## config.mk

```make
export PLATFORM = ihp-sg13g2
export DESIGN_NAME = vga_capture_rx
export DESIGN_NICKNAME = d
export VERILOG_FILES = /design/src/rtl/vga_capture_rx.sv
export SDC_FILE = /design/constraint.sdc
export NUM_CORES = 1
export LEC_CHECK = 0
export BUFFER_PORTS_ARGS = -buffer_cell sg13g2_buf_2
export CAP_MARGIN = 5
export CELL_PAD_IN_SITES_DETAIL_PLACEMENT = 0
export CELL_PAD_IN_SITES_GLOBAL_PLACEMENT = 1
export CORE_MARGIN = 22
export CORE_UTILIZATION = 25
export CTS_BUF_LIST = sg13g2_buf_2
export DETAILED_ROUTE_END_ITERATION = 8
export GPL_TIMING_DRIVEN = 0
export PLACE_DENSITY = 0.58
export SLEW_MARGIN = 20
export SYNTH_ARGS = -nofsm -noshare
export SYNTH_HDL_FRONTEND = slang
export SYNTH_SLANG_ARGS = --single-unit
```

## constraint.sdc

```tcl
create_clock -name clk -period 1.9 [get_ports clk]
set_input_delay 0.095 -clock clk [delete_from_list [all_inputs] [get_ports clk]]
set_output_delay 0.095 -clock clk [all_outputs]
set_load 0.01 [all_outputs]
```

## src/rtl/vga_capture_rx.sv

```systemverilog
// Receiver for the 8-bit TinyVGA pin stream: locks to the sync timing, recovers
// pixel coordinates and colour, flags timing errors and counts lit pixels per frame.
module vga_capture_rx #(
  parameter int H_ACTIVE = 640,
  parameter int H_FRONT  = 16,
  parameter int H_SYNC   = 96,
  parameter int H_BACK   = 48,
  parameter int V_ACTIVE = 480,
  parameter int V_FRONT  = 10,
  parameter int V_SYNC   = 2,
  parameter int V_BACK   = 33
) (
  input  logic        clk,
  input  logic        rst_n,
  input  logic [7:0]  vga_in,
  output logic        pix_valid,
  output logic [9:0]  pix_x,
  output logic [9:0]  pix_y,
  output logic [1:0]  pix_r,
  output logic [1:0]  pix_g,
  output logic [1:0]  pix_b,
  output logic        frame_start,
  output logic        locked,
  output logic        h_err,
  output logic        v_err,
  output logic [18:0] lit_count
);

  localparam int H_TOTAL = H_ACTIVE + H_FRONT + H_SYNC + H_BACK;
  localparam int V_TOTAL = V_ACTIVE + V_FRONT + V_SYNC + V_BACK;

  localparam logic [9:0] CNT_SAT = 10'h3ff;
  localparam logic [9:0] H_LAST  = 10'(H_TOTAL - 1);
  localparam logic [9:0] V_LAST  = 10'(V_TOTAL - 1);
  localparam logic [9:0] H_START = 10'(H_SYNC + H_BACK);
  localparam logic [9:0] H_END   = 10'(H_SYNC + H_BACK + H_ACTIVE - 1);
  localparam logic [9:0] V_START = 10'(V_SYNC + V_BACK);
  localparam logic [9:0] V_END   = 10'(V_SYNC + V_BACK + V_ACTIVE - 1);

  typedef enum logic [1:0] {
    ST_UNLOCKED = 2'd0,
    ST_ARMED    = 2'd1,
    ST_LOCKED   = 2'd2
  } state_t;

  // Stage 1: sampled pins and per-sample timing state.
  logic [7:0] s1_q;
  logic [7:0] s2_q;
  logic [9:0] hcnt_q;
  logic [9:0] hcnt_d;
  logic [9:0] vcnt_q;
  logic [9:0] vcnt_d;
  state_t     state_q;
  logic       herr_q;
  logic       verr_q;
  logic       vf_q;
  logic       was_locked_q;

  logic       hf;
  logic       vf;
  logic       herr_d;
  logic       verr_d;

  // Stage 2: output-side accumulation.
  logic [18:0] acc_q;
  logic        in_win;
  logic        valid_d;
  logic        lit_d;
  logic [1:0]  r_d;
  logic [1:0]  g_d;
  logic [1:0]  b_d;

  // A saturated counter means no reference edge has been seen yet, so it cannot be judged.
  always_comb begin
    hf     = s2_q[7] & ~s1_q[7];
    vf     = s2_q[3] & ~s1_q[3];
    herr_d = hf && (hcnt_q != CNT_SAT) && (hcnt_q != H_LAST);
    verr_d = vf && (vcnt_q != CNT_SAT) && (vcnt_q != V_LAST);

    hcnt_d = hcnt_q;
    if (hf) begin
      hcnt_d = '0;
    end else if (hcnt_q != CNT_SAT) begin
      hcnt_d = hcnt_q + 10'd1;
    end

    vcnt_d = vcnt_q;
    if (vf) begin
      vcnt_d = '0;
    end else if (hf && (vcnt_q != CNT_SAT)) begin
      vcnt_d = vcnt_q + 10'd1;
    end
  end

  always_ff @(posedge clk or negedge rst_n) begin
    if (!rst_n) begin
      s1_q         <= '0;
      s2_q         <= '0;
      hcnt_q       <= CNT_SAT;
      vcnt_q       <= CNT_SAT;
      state_q      <= ST_UNLOCKED;
      herr_q       <= 1'b0;
      verr_q       <= 1'b0;
      vf_q         <= 1'b0;
      was_locked_q <= 1'b0;
    end else begin
      s1_q         <= vga_in;
      s2_q         <= s1_q;
      hcnt_q       <= hcnt_d;
      vcnt_q       <= vcnt_d;
      herr_q       <= herr_d;
      verr_q       <= verr_d;
      vf_q         <= vf;
      was_locked_q <= (state_q == ST_LOCKED);

      // An erroring vsync edge still arms, so relock takes only one more clean frame.
      if (herr_d || verr_d) begin
        state_q <= vf ? ST_ARMED : ST_UNLOCKED;
      end else if (vf) begin
        case (state_q)
          ST_UNLOCKED: state_q <= ST_ARMED;
          ST_ARMED:    state_q <= ST_LOCKED;
          default:     state_q <= ST_LOCKED;
        endcase
      end
    end
  end

  always_comb begin
    in_win  = (hcnt_q >= H_START) && (hcnt_q <= H_END) &&
              (vcnt_q >= V_START) && (vcnt_q <= V_END);
    valid_d = (state_q == ST_LOCKED) && in_win;
    r_d     = {s2_q[0], s2_q[4]};
    g_d     = {s2_q[1], s2_q[5]};
    b_d     = {s2_q[2], s2_q[6]};
    lit_d   = valid_d && (|{r_d, g_d, b_d});
  end

  always_ff @(posedge clk or negedge rst_n) begin
    if (!rst_n) begin
      pix_valid   <= 1'b0;
      pix_x       <= '0;
      pix_y       <= '0;
      pix_r       <= '0;
      pix_g       <= '0;
      pix_b       <= '0;
      frame_start <= 1'b0;
      locked      <= 1'b0;
      h_err       <= 1'b0;
      v_err       <= 1'b0;
      lit_count   <= '0;
      acc_q       <= '0;
    end else begin
      pix_valid   <= valid_d;
      pix_x       <= valid_d ? (hcnt_q - H_START) : 10'd0;
      pix_y       <= valid_d ? (vcnt_q - V_START) : 10'd0;
      pix_r       <= valid_d ? r_d : 2'd0;
      pix_g       <= valid_d ? g_d : 2'd0;
      pix_b       <= valid_d ? b_d : 2'd0;
      frame_start <= vf_q;
      locked      <= (state_q == ST_LOCKED);
      h_err       <= herr_q;
      v_err       <= verr_q;

      // Only a frame that was fully locked and ended cleanly publishes its count.
      if (vf_q) begin
        acc_q <= '0;
        if (was_locked_q && !verr_q) begin
          lit_count <= acc_q + 19'(lit_d);
        end
      end else begin
        acc_q <= acc_q + 19'(lit_d);
      end
    end
  end

endmodule

```

==> flow_summary.yaml, run 1 <==
synthesis:
  yosys.area_share.simple: 0.201
  synth.yosys.seq_area_share: 0.659
  ys.flop_type: "dfrbpq_1"
  synth_cell_types: 30
  synth_cells: 400
  synth.cell_area_sq_um: 8110
  synth.area.top_cells: "dfrbpq_1 (66%), xor2_1 (4.1%), nor2_1 (3.9%)"
  synth_largest_area_cell: "dfrbpq_1"
  synth-seq-cells: 109
  synth-compound-area-share: 0.0548
  synth.avg_cell_area_sq_um: 20.3
  synth_top_area_frac: 0.659
  synthMuxAreaShare: 0.00224
  synth_fp_nets: 410
  yosys_warnings: 1
  synth_xor_area_frac: 0.0555
  synth_comb_area_leader: "simple AND/OR/NAND/NOR gates"
  post-synth-top-count-cell: "dfrbpq_1"
  yosys-top-cells-count: "dfrbpq_1 (109), nor2_1 (44), nand2_1 (37)"
power:
  p_leak_nw: 1450
  power_mw: 3.93
  ir_worst_vdd_uv: 3070
  power_density_nw_per_um2: 425
timing:
  clock_skew_ns: 0.0140
  final-setup-viol-count: 0
  tns_ns: 0
  fmax_ghz: 0.563
  relSlewSlack: 0.873
  slew_viol_final: 0
  hold_viol: 0
  drv_fanout: 1
  holdWs_ns: 0.180
  finalCritPeriodShare: 0.935
  min_period_ns: 1.78
  worst_slew_pin_slew_ns: 0.319
routing:
  dr.first_iter.drc_count: 111
  via_per_inst: 5.95
  metal3_length_microns: 6000
  firstDrtPassIters: 4
  dr_wl_metal4_microns: 133
  drc: 0
  drt-metal2-wl_microns: 9360
  detail_route.wl_per_cell_microns: 29.5
  drt_wl_total_microns: 15500
  drtAntennaViolNets: 0
  vias: 3131
outcome:
  violations: "max-fanout violations"
  status: "finished, violations left"
clock_tree:
  cts_buffers: 17
  insertion_delay_ns: 0.37
  cts_root_buffer: "buf_2"
  cts_buffer_depth: 2
  cts.clk_slew.worst_paths_ns: 0.09
  clock_sinks: 109
  cts.htree.levels: 4
  cts_tree: "built"
job:
  cap_viol_max_count: 0
worst_setup_path:
  crit_fanout: 8
  critPathMaxStageDelay_ns: 0.19
  r2r_setup_slack_ns: 0.12
  end_kind: "flip-flop"
  crit_top_cell: "buf_2"
  path_delay_family: "buffers and inverters"
  startpoint_type: "flip-flop"
  critPathKind: "reg -> reg"
  required_ns: 2.13
  crit_buf_inv: 6
  critPathSlowestCell: "dfrbpq_1"
  cp.arrival_ns: 2.00
  cp_cell_sequence: "buf_1, buf_2, and3_1, a21oi_1, a221oi_1, buf_2, buf_1, buf_2, buf_2, nand4_1, xor2_1, o21ai_1"
die:
  io_pins: 60
  die_area_sq_um: 50200
  dieWidth_microns: 224
  rows: 47
  taps: 0
  start_util: 0.254
  die_y_microns: 224
  core-area_sq_um: 31900
global_routing:
  grt_pass1_wl_microns: 23600
  grt_util_metal3: 0.0604
  grt_use_total: 0.0424
  grt_start_max_net_pins: 17
  grt_antenna_before_repair: 0
  grtUsagemetal2: 0.115
  grt.busiest_layer: "Metal2"
  overflow: 0
  grt_pass1_vias: 3358
  grt.metal4_usage: 0
placement:
  place_congestion: 0.490
  dp_hpwl_microns: 12000
  port_buffers: 58
finish:
  drive_gt1_frac: 0.175
  area_growth_pct: 14.1
  fin_nets: 535
  seq_area_sq_um: 5340
  multi_input_area_sq_um: 2550
  fill_cells: 2145
  diodes: 0
min_path:
  hold_class: "in -> reg"
## flip-flops by register name, summed over array words and instances, names as in the netlist, 2 cells and up
signal	cells
s1_q	8
pix_b	2
pix_y	9
lit_count	19
s2_q	8
pix_r	2
pix_x	10
pix_g	2
hcnt_q	10
acc_q	19
state_q	2
vcnt_q	10
## power breakdown
| part | internal (mW) | switching [mW] |
|---|---|---|
| Combinational | 0.0743 | 0.0950 |
| Clock | 0.181 | 0.458 |
| Sequential | 3.08 | 0.0395 |
| Total | 3.34 | 0.593 |
## worst reg2reg max path, stage by stage (launching register included)
cell and delay, ns:
dfrbpq_1 0.19, buf_1 0.08, buf_2 0.13, and3_1 0.19
a21oi_1 0.10, a221oi_1 0.11, buf_2 0.12, buf_1 0.07
buf_2 0.09, buf_2 0.13, nand4_1 0.16, xor2_1 0.15
o21ai_1 0.12
## stage by stage
stage	worst slack, ns	util	std cells	instance area, sq um
2_1_floorplan	0.511	-	400	8110
3_3_place_gp	0.147	0.271	458	8630
3_5_place_dp	-0.0309	0.279	493	8890
4_1_cts	0.00406	0.288	522	9200
5_1_grt	-0.00214	0.290	526	9250
6_report	0.123	0.290	526	9250
## cell usage in the layout (no fill, tap or decap), types with 14 or more instances in the layout
cell,instances
xor2_1,23
nand2_1,37
buf_2,86
and2_1,17
nand4_1,18
o21ai_1,32
nor2_1,44
a21oi_1,14
dfrbpq_1,108
buf_1,46
## path summary, 6_finish.rpt
kind / to / start / cells past startpoint
worst min-delay path: s1_q[7]$_DFF_PN0_ / vga_in[7] / 2
worst min register to register: s2_q[4]$_DFF_PN0_ / s1_q[4]$_DFF_PN0_ / 0
max in group asynchronous: acc_q[5]$_DFF_PN0_ / rst_n / 5
worst max register to register: lit_count[14]$_DFFE_PN0P_ / hcnt_q[6]$_DFFE_PN1P_ / 12
worst max-delay path: lit_count[14]$_DFFE_PN0P_ / hcnt_q[6]$_DFFE_PN1P_ / 12
min in group asynchronous: lit_count[16]$_DFFE_PN0P_ / rst_n / 3
## what timing repair did
item                                    in CTS  in global routing
hold buffers                                 8                  0
setup buffers                                1                  4
pin swaps                                    1                  2
hold endpoints to repair                     8                  0
endpoints found under the setup margin      16                 45
resized for setup                            2                  5
## layout make-up
type,instances,area share
inverter,11,0.00667
sequential,109,0.578
buffer,18,0.0167
clock inverter,3,0.00177
tie,1,0.000785
clock buffer,17,0.0167
timing repair buffer,106,0.104
multi-input combinational,261,0.276
## routing by layer
layer	up-vias	share of wire
Metal4	0	0.0086
Metal1	1687	-
Metal3	24	0.39
Metal5	-	0
Metal2	1420	0.60
## cell families after synthesis
group           count (synthesis)
flops                         109
buf+inv                        29
mux                             1
other cells                     1
compound gates                 48
simple gates                  181
xor+xnor                       31
Power figures use the tool's default switching activity.
==> inputs of run 2 (changes only) <==
Settings changed: CELL_PAD_IN_SITES_GLOBAL_PLACEMENT 1 to 2, CORE_UTILIZATION 25 to 41, PLACE_DENSITY 0.58 to 0.93.
==> run 2 against run 1 <==
The run still ends with max-fanout violations unresolved. Routed wire length decreased by 8.4%. Combinational power about the same. Utilization increased by 18 points. Non-clock buffer count increased by 1. Final cell count increased by 0.19%. Flip-flop and latch count unchanged. Setup slack improved by 0.015 ns. Sequential power about the same. Register-to-register slack improved by 0.02 ns. First-iteration DRC count increased by 33%. Clock power decreased by 3%. Die area decreased by 32%. Largest cell class unchanged.
==> flow_summary.yaml, run 2 (same netlist as run 1, synthesis figures left out) <==
worst_setup_path:
  r2r_setup_slack_ns: 0.14
  rr_endpoint: "pix_y[4]$_DFF_PN0_"
  cp.arrival_ns: 1.98
  crit_buf_inv: 6
  reg2reg_from: "vcnt_q[0]$_DFFE_PN1P_"
  crit_top_cell: "buf_2"
  critPathMaxStageDelay_ns: 0.23
  required_ns: 2.12
  cp_cell_sequence: "buf_8, o21ai_1, or4_1, a221oi_1, buf_2, buf_2, nand2_2, buf_4, buf_2, buf_4, nor2_1"
  critPathSlowestCell: "or4_1"
  path_delay_family: "buffers and inverters"
  startpoint_type: "flip-flop"
  crit_fanout: 8
  reg2reg_depth: 11
  critPathKind: "reg -> reg"
  end_kind: "flip-flop"
clock_tree:
  cts_buffer_depth: 2
  cts_root_buffer: "buf_2"
  cts_buffers: 17
  cts.htree.levels: 4
  clock_sinks: 109
  insertion_delay_ns: 0.34
  cts_tree: "built"
  cts.clk_slew.worst_paths_ns: 0.08
routing:
  detail_route.wl_per_cell_microns: 26.9
  metal3_length_microns: 5630
  drt-metal2-wl_microns: 8280
  vias: 3210
  drt_wl_total_microns: 14200
  drtAntennaViolNets: 0
  dr_wl_metal4_microns: 292
  dr.first_iter.drc_count: 148
  firstDrtPassIters: 4
  drc: 0
  via_per_inst: 6.09
finish:
  fill_cells: 1143
  fin_nets: 536
  final_cell_mix: "dfrbpq_1 (106), buf_2 (83), buf_1 (47)"
  final_common_cell: "dfrbpq_1"
  area_growth_pct: 14.4
  diodes: 0
  drive_gt1_frac: 0.178
  reg_top3: "acc_q x19, lit_count x19"
timing:
  worst_slew_pin_slew_ns: 0.288
  rsz0062_at_grt: "false"
  fmax_ghz: 0.567
  final-setup-viol-count: 0
  tns_ns: 0
  drv_fanout: 1
  relSlewSlack: 0.885
  finalCritPeriodShare: 0.927
  min_period_ns: 1.76
  layout_setup_ws_ns: 0.138
  slew_viol_final: 0
  hold_viol: 0
  clock_skew_ns: 0.0103
die:
  dieWidth_microns: 185
  core-area_sq_um: 19600
  die_y_microns: 185
  die_area_sq_um: 34100
  taps: 0
  start_util: 0.414
  rows: 37
  io_pins: 60
min_path:
  worstHoldPathCells: 0
  hold_class: "reg -> reg"
  min_to: "s2_q[1]$_DFF_PN0_"
  min_from: "s1_q[1]$_DFF_PN0_"
placement:
  place_congestion: 0.476
  pre_cts_ws_ns: -0.194
  dp_hpwl_microns: 10900
  port_buffers: 58
power:
  combinationalPowerShare: 0.043
  p_sw_mw: 0.574
  pwr-share-seq: 0.798
  internal-power_mw: 3.34
  ir_worst_vdd_uv: 4420
  clkPwrFrac: 0.159
  p_leak_nw: 689
  switching_share: 0.147
  power_density_nw_per_um2: 422
global_routing:
  grt_pass1_wl_microns: 22000
  grt_start_max_net_pins: 17
  grt_pass1_vias: 3385
  overflow: 0
  grt_use_total: 0.0573
  grt_antenna_before_repair: 0
job:
  cap_viol_max_count: 0
outcome:
  violations: "max-fanout violations"
  status: "finished, violations left"
-- run 2: cell count changes in the layout (fill, tap and decap cells not counted), sizes merged --
| cell | before | now |
|---|---|---|
| buf | 133 | 134 |
-- run 2: power by group through the flow --
stage	registers (mW)	clock network (mW)	logic, mW
2_1_floorplan	3.18	0	0.0831
3_3_place_gp	3.19	0	0.137
3_5_place_dp	3.19	0	0.153
4_1_cts	3.12	0.653	0.169
5_1_grt	3.12	0.722	0.188
6_report	3.12	0.624	0.167
-- run 2: final cells by class --
type / count / area, sq um / area share
Clock buffer: 17 / 154 / 0.0166
Buffer: 17 / 147 / 0.0158
Inverter: 11 / 61.7 / 0.00665
Multi-Input combinational cell: 261 / 2550 / 0.275
Sequential cell: 109 / 5350 / 0.576
Timing Repair Buffer: 108 / 991 / 0.107
Tie cell: 1 / 7.26 / 0.000783
Clock inverter: 3 / 16.3 / 0.00176
-- run 2: worst max-delay path by stage --
| stage | from | end | slack (ns) | cells after the start |
|---|---|---|---|---|
| after CTS | vcnt_q[5]$_DFFE_PN1P_ | pix_y[4]$_DFF_PN0_ | 0.02 | 11 |
| final | vcnt_q[0]$_DFFE_PN1P_ | pix_y[4]$_DFF_PN0_ | 0.14 | 11 |
| after global routing | vcnt_q[0]$_DFFE_PN1P_ | lit_count[17]$_DFFE_PN0P_ | 0.01 | 11 |
| after detailed placement | vcnt_q[0]$_DFFE_PN1P_ | pix_y[0]$_DFF_PN0_ | -0.19 | 11 |
| after floorplan | vcnt_q[0]$_DFFE_PN1P_ | lit_count[11]$_DFFE_PN0P_ | 0.51 | 8 |
| after global placement | vcnt_q[0]$_DFFE_PN1P_ | pix_b[0]$_DFF_PN0_ | 0.20 | 8 |
-- run 2: layer usage --
layer,share of wire,vias to the layer above,global-route usage
Metal5,0,-,0
Metal3,0.40,53,0.0833
Metal4,0.021,0,0.00160
Metal2,0.58,1467,0.153
Metal1,-,1690,-
-- run 2: timing repair --
item | CTS | global route
hold buffers | 8 | 0
setup buffers | 5 | 2
endpoints found under the setup margin | 18 | 29
gates resized for setup | 5 | 8
pin swaps | 3 | 3
hold endpoints to repair | 8 | 0
-- run 2: stage by stage --
step,utilization,cells,hold WS [ns],power [mW],area (sq um)
after floorplan,-,400,0.127,3.27,8110
after global placement,0.440,458,0.186,3.33,8630
after detailed placement,0.453,493,0.184,3.34,8890
after CTS,0.471,526,0.184,3.94,9240
after global routing,0.473,527,0.150,4.03,9270
final,0.473,527,0.202,3.92,9270
-- run 2: worst reg2reg max path: stages (launching register included) --
cell	delay, ns
dfrbpq_1	0.22
buf_8	0.09
o21ai_1	0.07
or4_1	0.23
a221oi_1	0.22
buf_2	0.14
buf_2	0.14
nand2_2	0.11
buf_4	0.13
buf_2	0.11
buf_4	0.11
nor2_1	0.08
==> inputs of run 3 (changes only) <==
Settings changed: RECOVER_POWER set to 25.
==> run 3 against run 2 <==
The run still ends with max-fanout violations unresolved. Register-to-register slack about the same. Clock-buffer cell count unchanged. Utilization about the same. Die area unchanged. Critical path depth unchanged. Setup slack about the same. Sequential power about the same. Hold slack unchanged. Global-route usage unchanged. Power about the same. Routed wire length about the same. Clock skew about the same. Critical path type unchanged. Critical endpoint unchanged. Highest routed layer unchanged.
==> flow_summary.yaml, run 3 (same netlist as run 1, synthesis figures left out) <==
timing:
  worst_slew_pin_slew_ns: 0.288
  final-setup-viol-count: 0
  tns_ns: 0
  fmax_ghz: 0.567
  layout_setup_ws_ns: 0.138
  min_period_ns: 1.76
  slew_viol_final: 0
  relSlewSlack: 0.885
  clock_skew_ns: 0.0103
  hold_viol: 0
  finalCritPeriodShare: 0.928
  drv_fanout: 1
  rsz0062_at_grt: "false"
power:
  p_leak_nw: 689
  ir_worst_vdd_uv: 4420
  power_density_nw_per_um2: 422
global_routing:
  overflow: 0
  grt_pass1_wl_microns: 22000
  grt_pass1_vias: 3385
  grt_start_max_net_pins: 17
  grt_antenna_before_repair: 0
  grt_use_total: 0.0573
clock_tree:
  cts_root_buffer: "buf_2"
  cts_tree: "built"
  insertion_delay_ns: 0.34
  cts.htree.levels: 4
  cts.clk_slew.worst_paths_ns: 0.08
  cts_buffer_depth: 2
  clock_sinks: 109
  cts_buffers: 17
placement:
  placedCellCount: 493
  dp_hpwl_microns: 10900
  place_area_sq_um: 8890
  port_buffers: 58
  place_congestion: 0.476
  pre_cts_ws_ns: -0.194
routing:
  metal3_length_microns: 5630
  dr_wl_metal4_microns: 292
  drtAntennaViolNets: 0
  firstDrtPassIters: 4
  drt_wl_total_microns: 14200
  drt-metal2-wl_microns: 8280
  detail_route.wl_per_cell_microns: 26.9
  vias: 3211
  dr.first_iter.drc_count: 148
  via_per_inst: 6.09
  drc: 0
die:
  start_util: 0.414
  core-area_sq_um: 19600
  die_y_microns: 185
  rows: 37
  taps: 0
  die_area_sq_um: 34100
  io_pins: 60
  dieWidth_microns: 185
finish:
  reg_top3: "acc_q x19, lit_count x19"
  multi_input_area_sq_um: 2550
  area_growth_pct: 14.4
  fin_nets: 536
  drive_gt1_frac: 0.176
  diodes: 0
  stdcell_count: 527
  seq_area_sq_um: 5350
  design_area_sq_um: 9270
  final_cell_mix: "dfrbpq_1 (106), buf_2 (82), buf_1 (48)"
  final_common_cell: "dfrbpq_1"
  fill_cells: 1144
worst_setup_path:
  required_ns: 2.12
  end_kind: "flip-flop"
  cp.arrival_ns: 1.98
  critPathKind: "reg -> reg"
  r2r_setup_slack_ns: 0.14
  crit_fanout: 8
  startpoint_type: "flip-flop"
job:
  cap_viol_max_count: 0
outcome:
  status: "finished, violations left"
  violations: "max-fanout violations"
min_path:
  hold_class: "reg -> reg"
[run 3: final cells by class]
| class | instances | area share |
|---|---|---|
| Buffer | 17 | 0.0159 |
| Clock buffer | 17 | 0.0166 |
| Clock inverter | 3 | 0.00176 |
| Inverter | 11 | 0.00665 |
| Multi-Input combinational cell | 261 | 0.275 |
| Sequential cell | 109 | 0.577 |
| Tie cell | 1 | 0.000783 |
| Timing Repair Buffer | 108 | 0.107 |
[run 3: through the flow]
step / util / total power, mW / hold WS, ns
2_1_floorplan: - / 3.27 / 0.127
3_3_place_gp: 0.440 / 3.33 / 0.186
3_5_place_dp: 0.453 / 3.34 / 0.184
4_1_cts: 0.471 / 3.94 / 0.184
5_1_grt: 0.473 / 4.03 / 0.150
6_report: 0.473 / 3.92 / 0.202
[run 3: power breakdown]
group	switching [mW]	total (mW)	internal [mW]
registers	0.0371	3.12	3.09
logic	0.0935	0.167	0.0735
clock network	0.443	0.624	0.180
total	0.574	3.92	3.34
[run 3: path summary, 6_finish.rpt]
path	startpoint	endpoint	cells after the start
setup reg to reg	vcnt_q[0]$_DFFE_PN1P_	pix_y[4]$_DFF_PN0_	11
hold / removal	s1_q[1]$_DFF_PN0_	s2_q[1]$_DFF_PN0_	0
setup / recovery	vcnt_q[0]$_DFFE_PN1P_	pix_y[4]$_DFF_PN0_	11
max in group asynchronous	rst_n	s1_q[0]$_DFF_PN0_	5
hold reg to reg	s1_q[1]$_DFF_PN0_	s2_q[1]$_DFF_PN0_	0
min in group asynchronous	rst_n	hcnt_q[9]$_DFFE_PN1P_	3
[run 3: what timing repair did]
item                                    in CTS  in global routing
hold endpoints to repair                     8                  0
setup buffers                                5                  2
hold buffers                                 8                  0
pin swaps                                    3                  3
gates resized for setup                      5                  8
endpoints found under the setup margin      18                 29
[run 3: routing by layer]
metal	global-route usage	vias to the layer above	share of wire
Metal5	0	-	0
Metal4	0.00160	0	0.021
Metal3	0.0833	53	0.40
Metal2	0.153	1468	0.58
Metal1	-	1690	-
[run 3: worst max-delay path, stage by stage (launching register included)]
cell	delay, ns
dfrbpq_1	0.22
buf_8	0.09
o21ai_1	0.07
or4_1	0.23
a221oi_1	0.22
buf_2	0.14
buf_2	0.14
nand2_2	0.11
buf_4	0.13
buf_2	0.11
buf_4	0.11
nor2_1	0.08
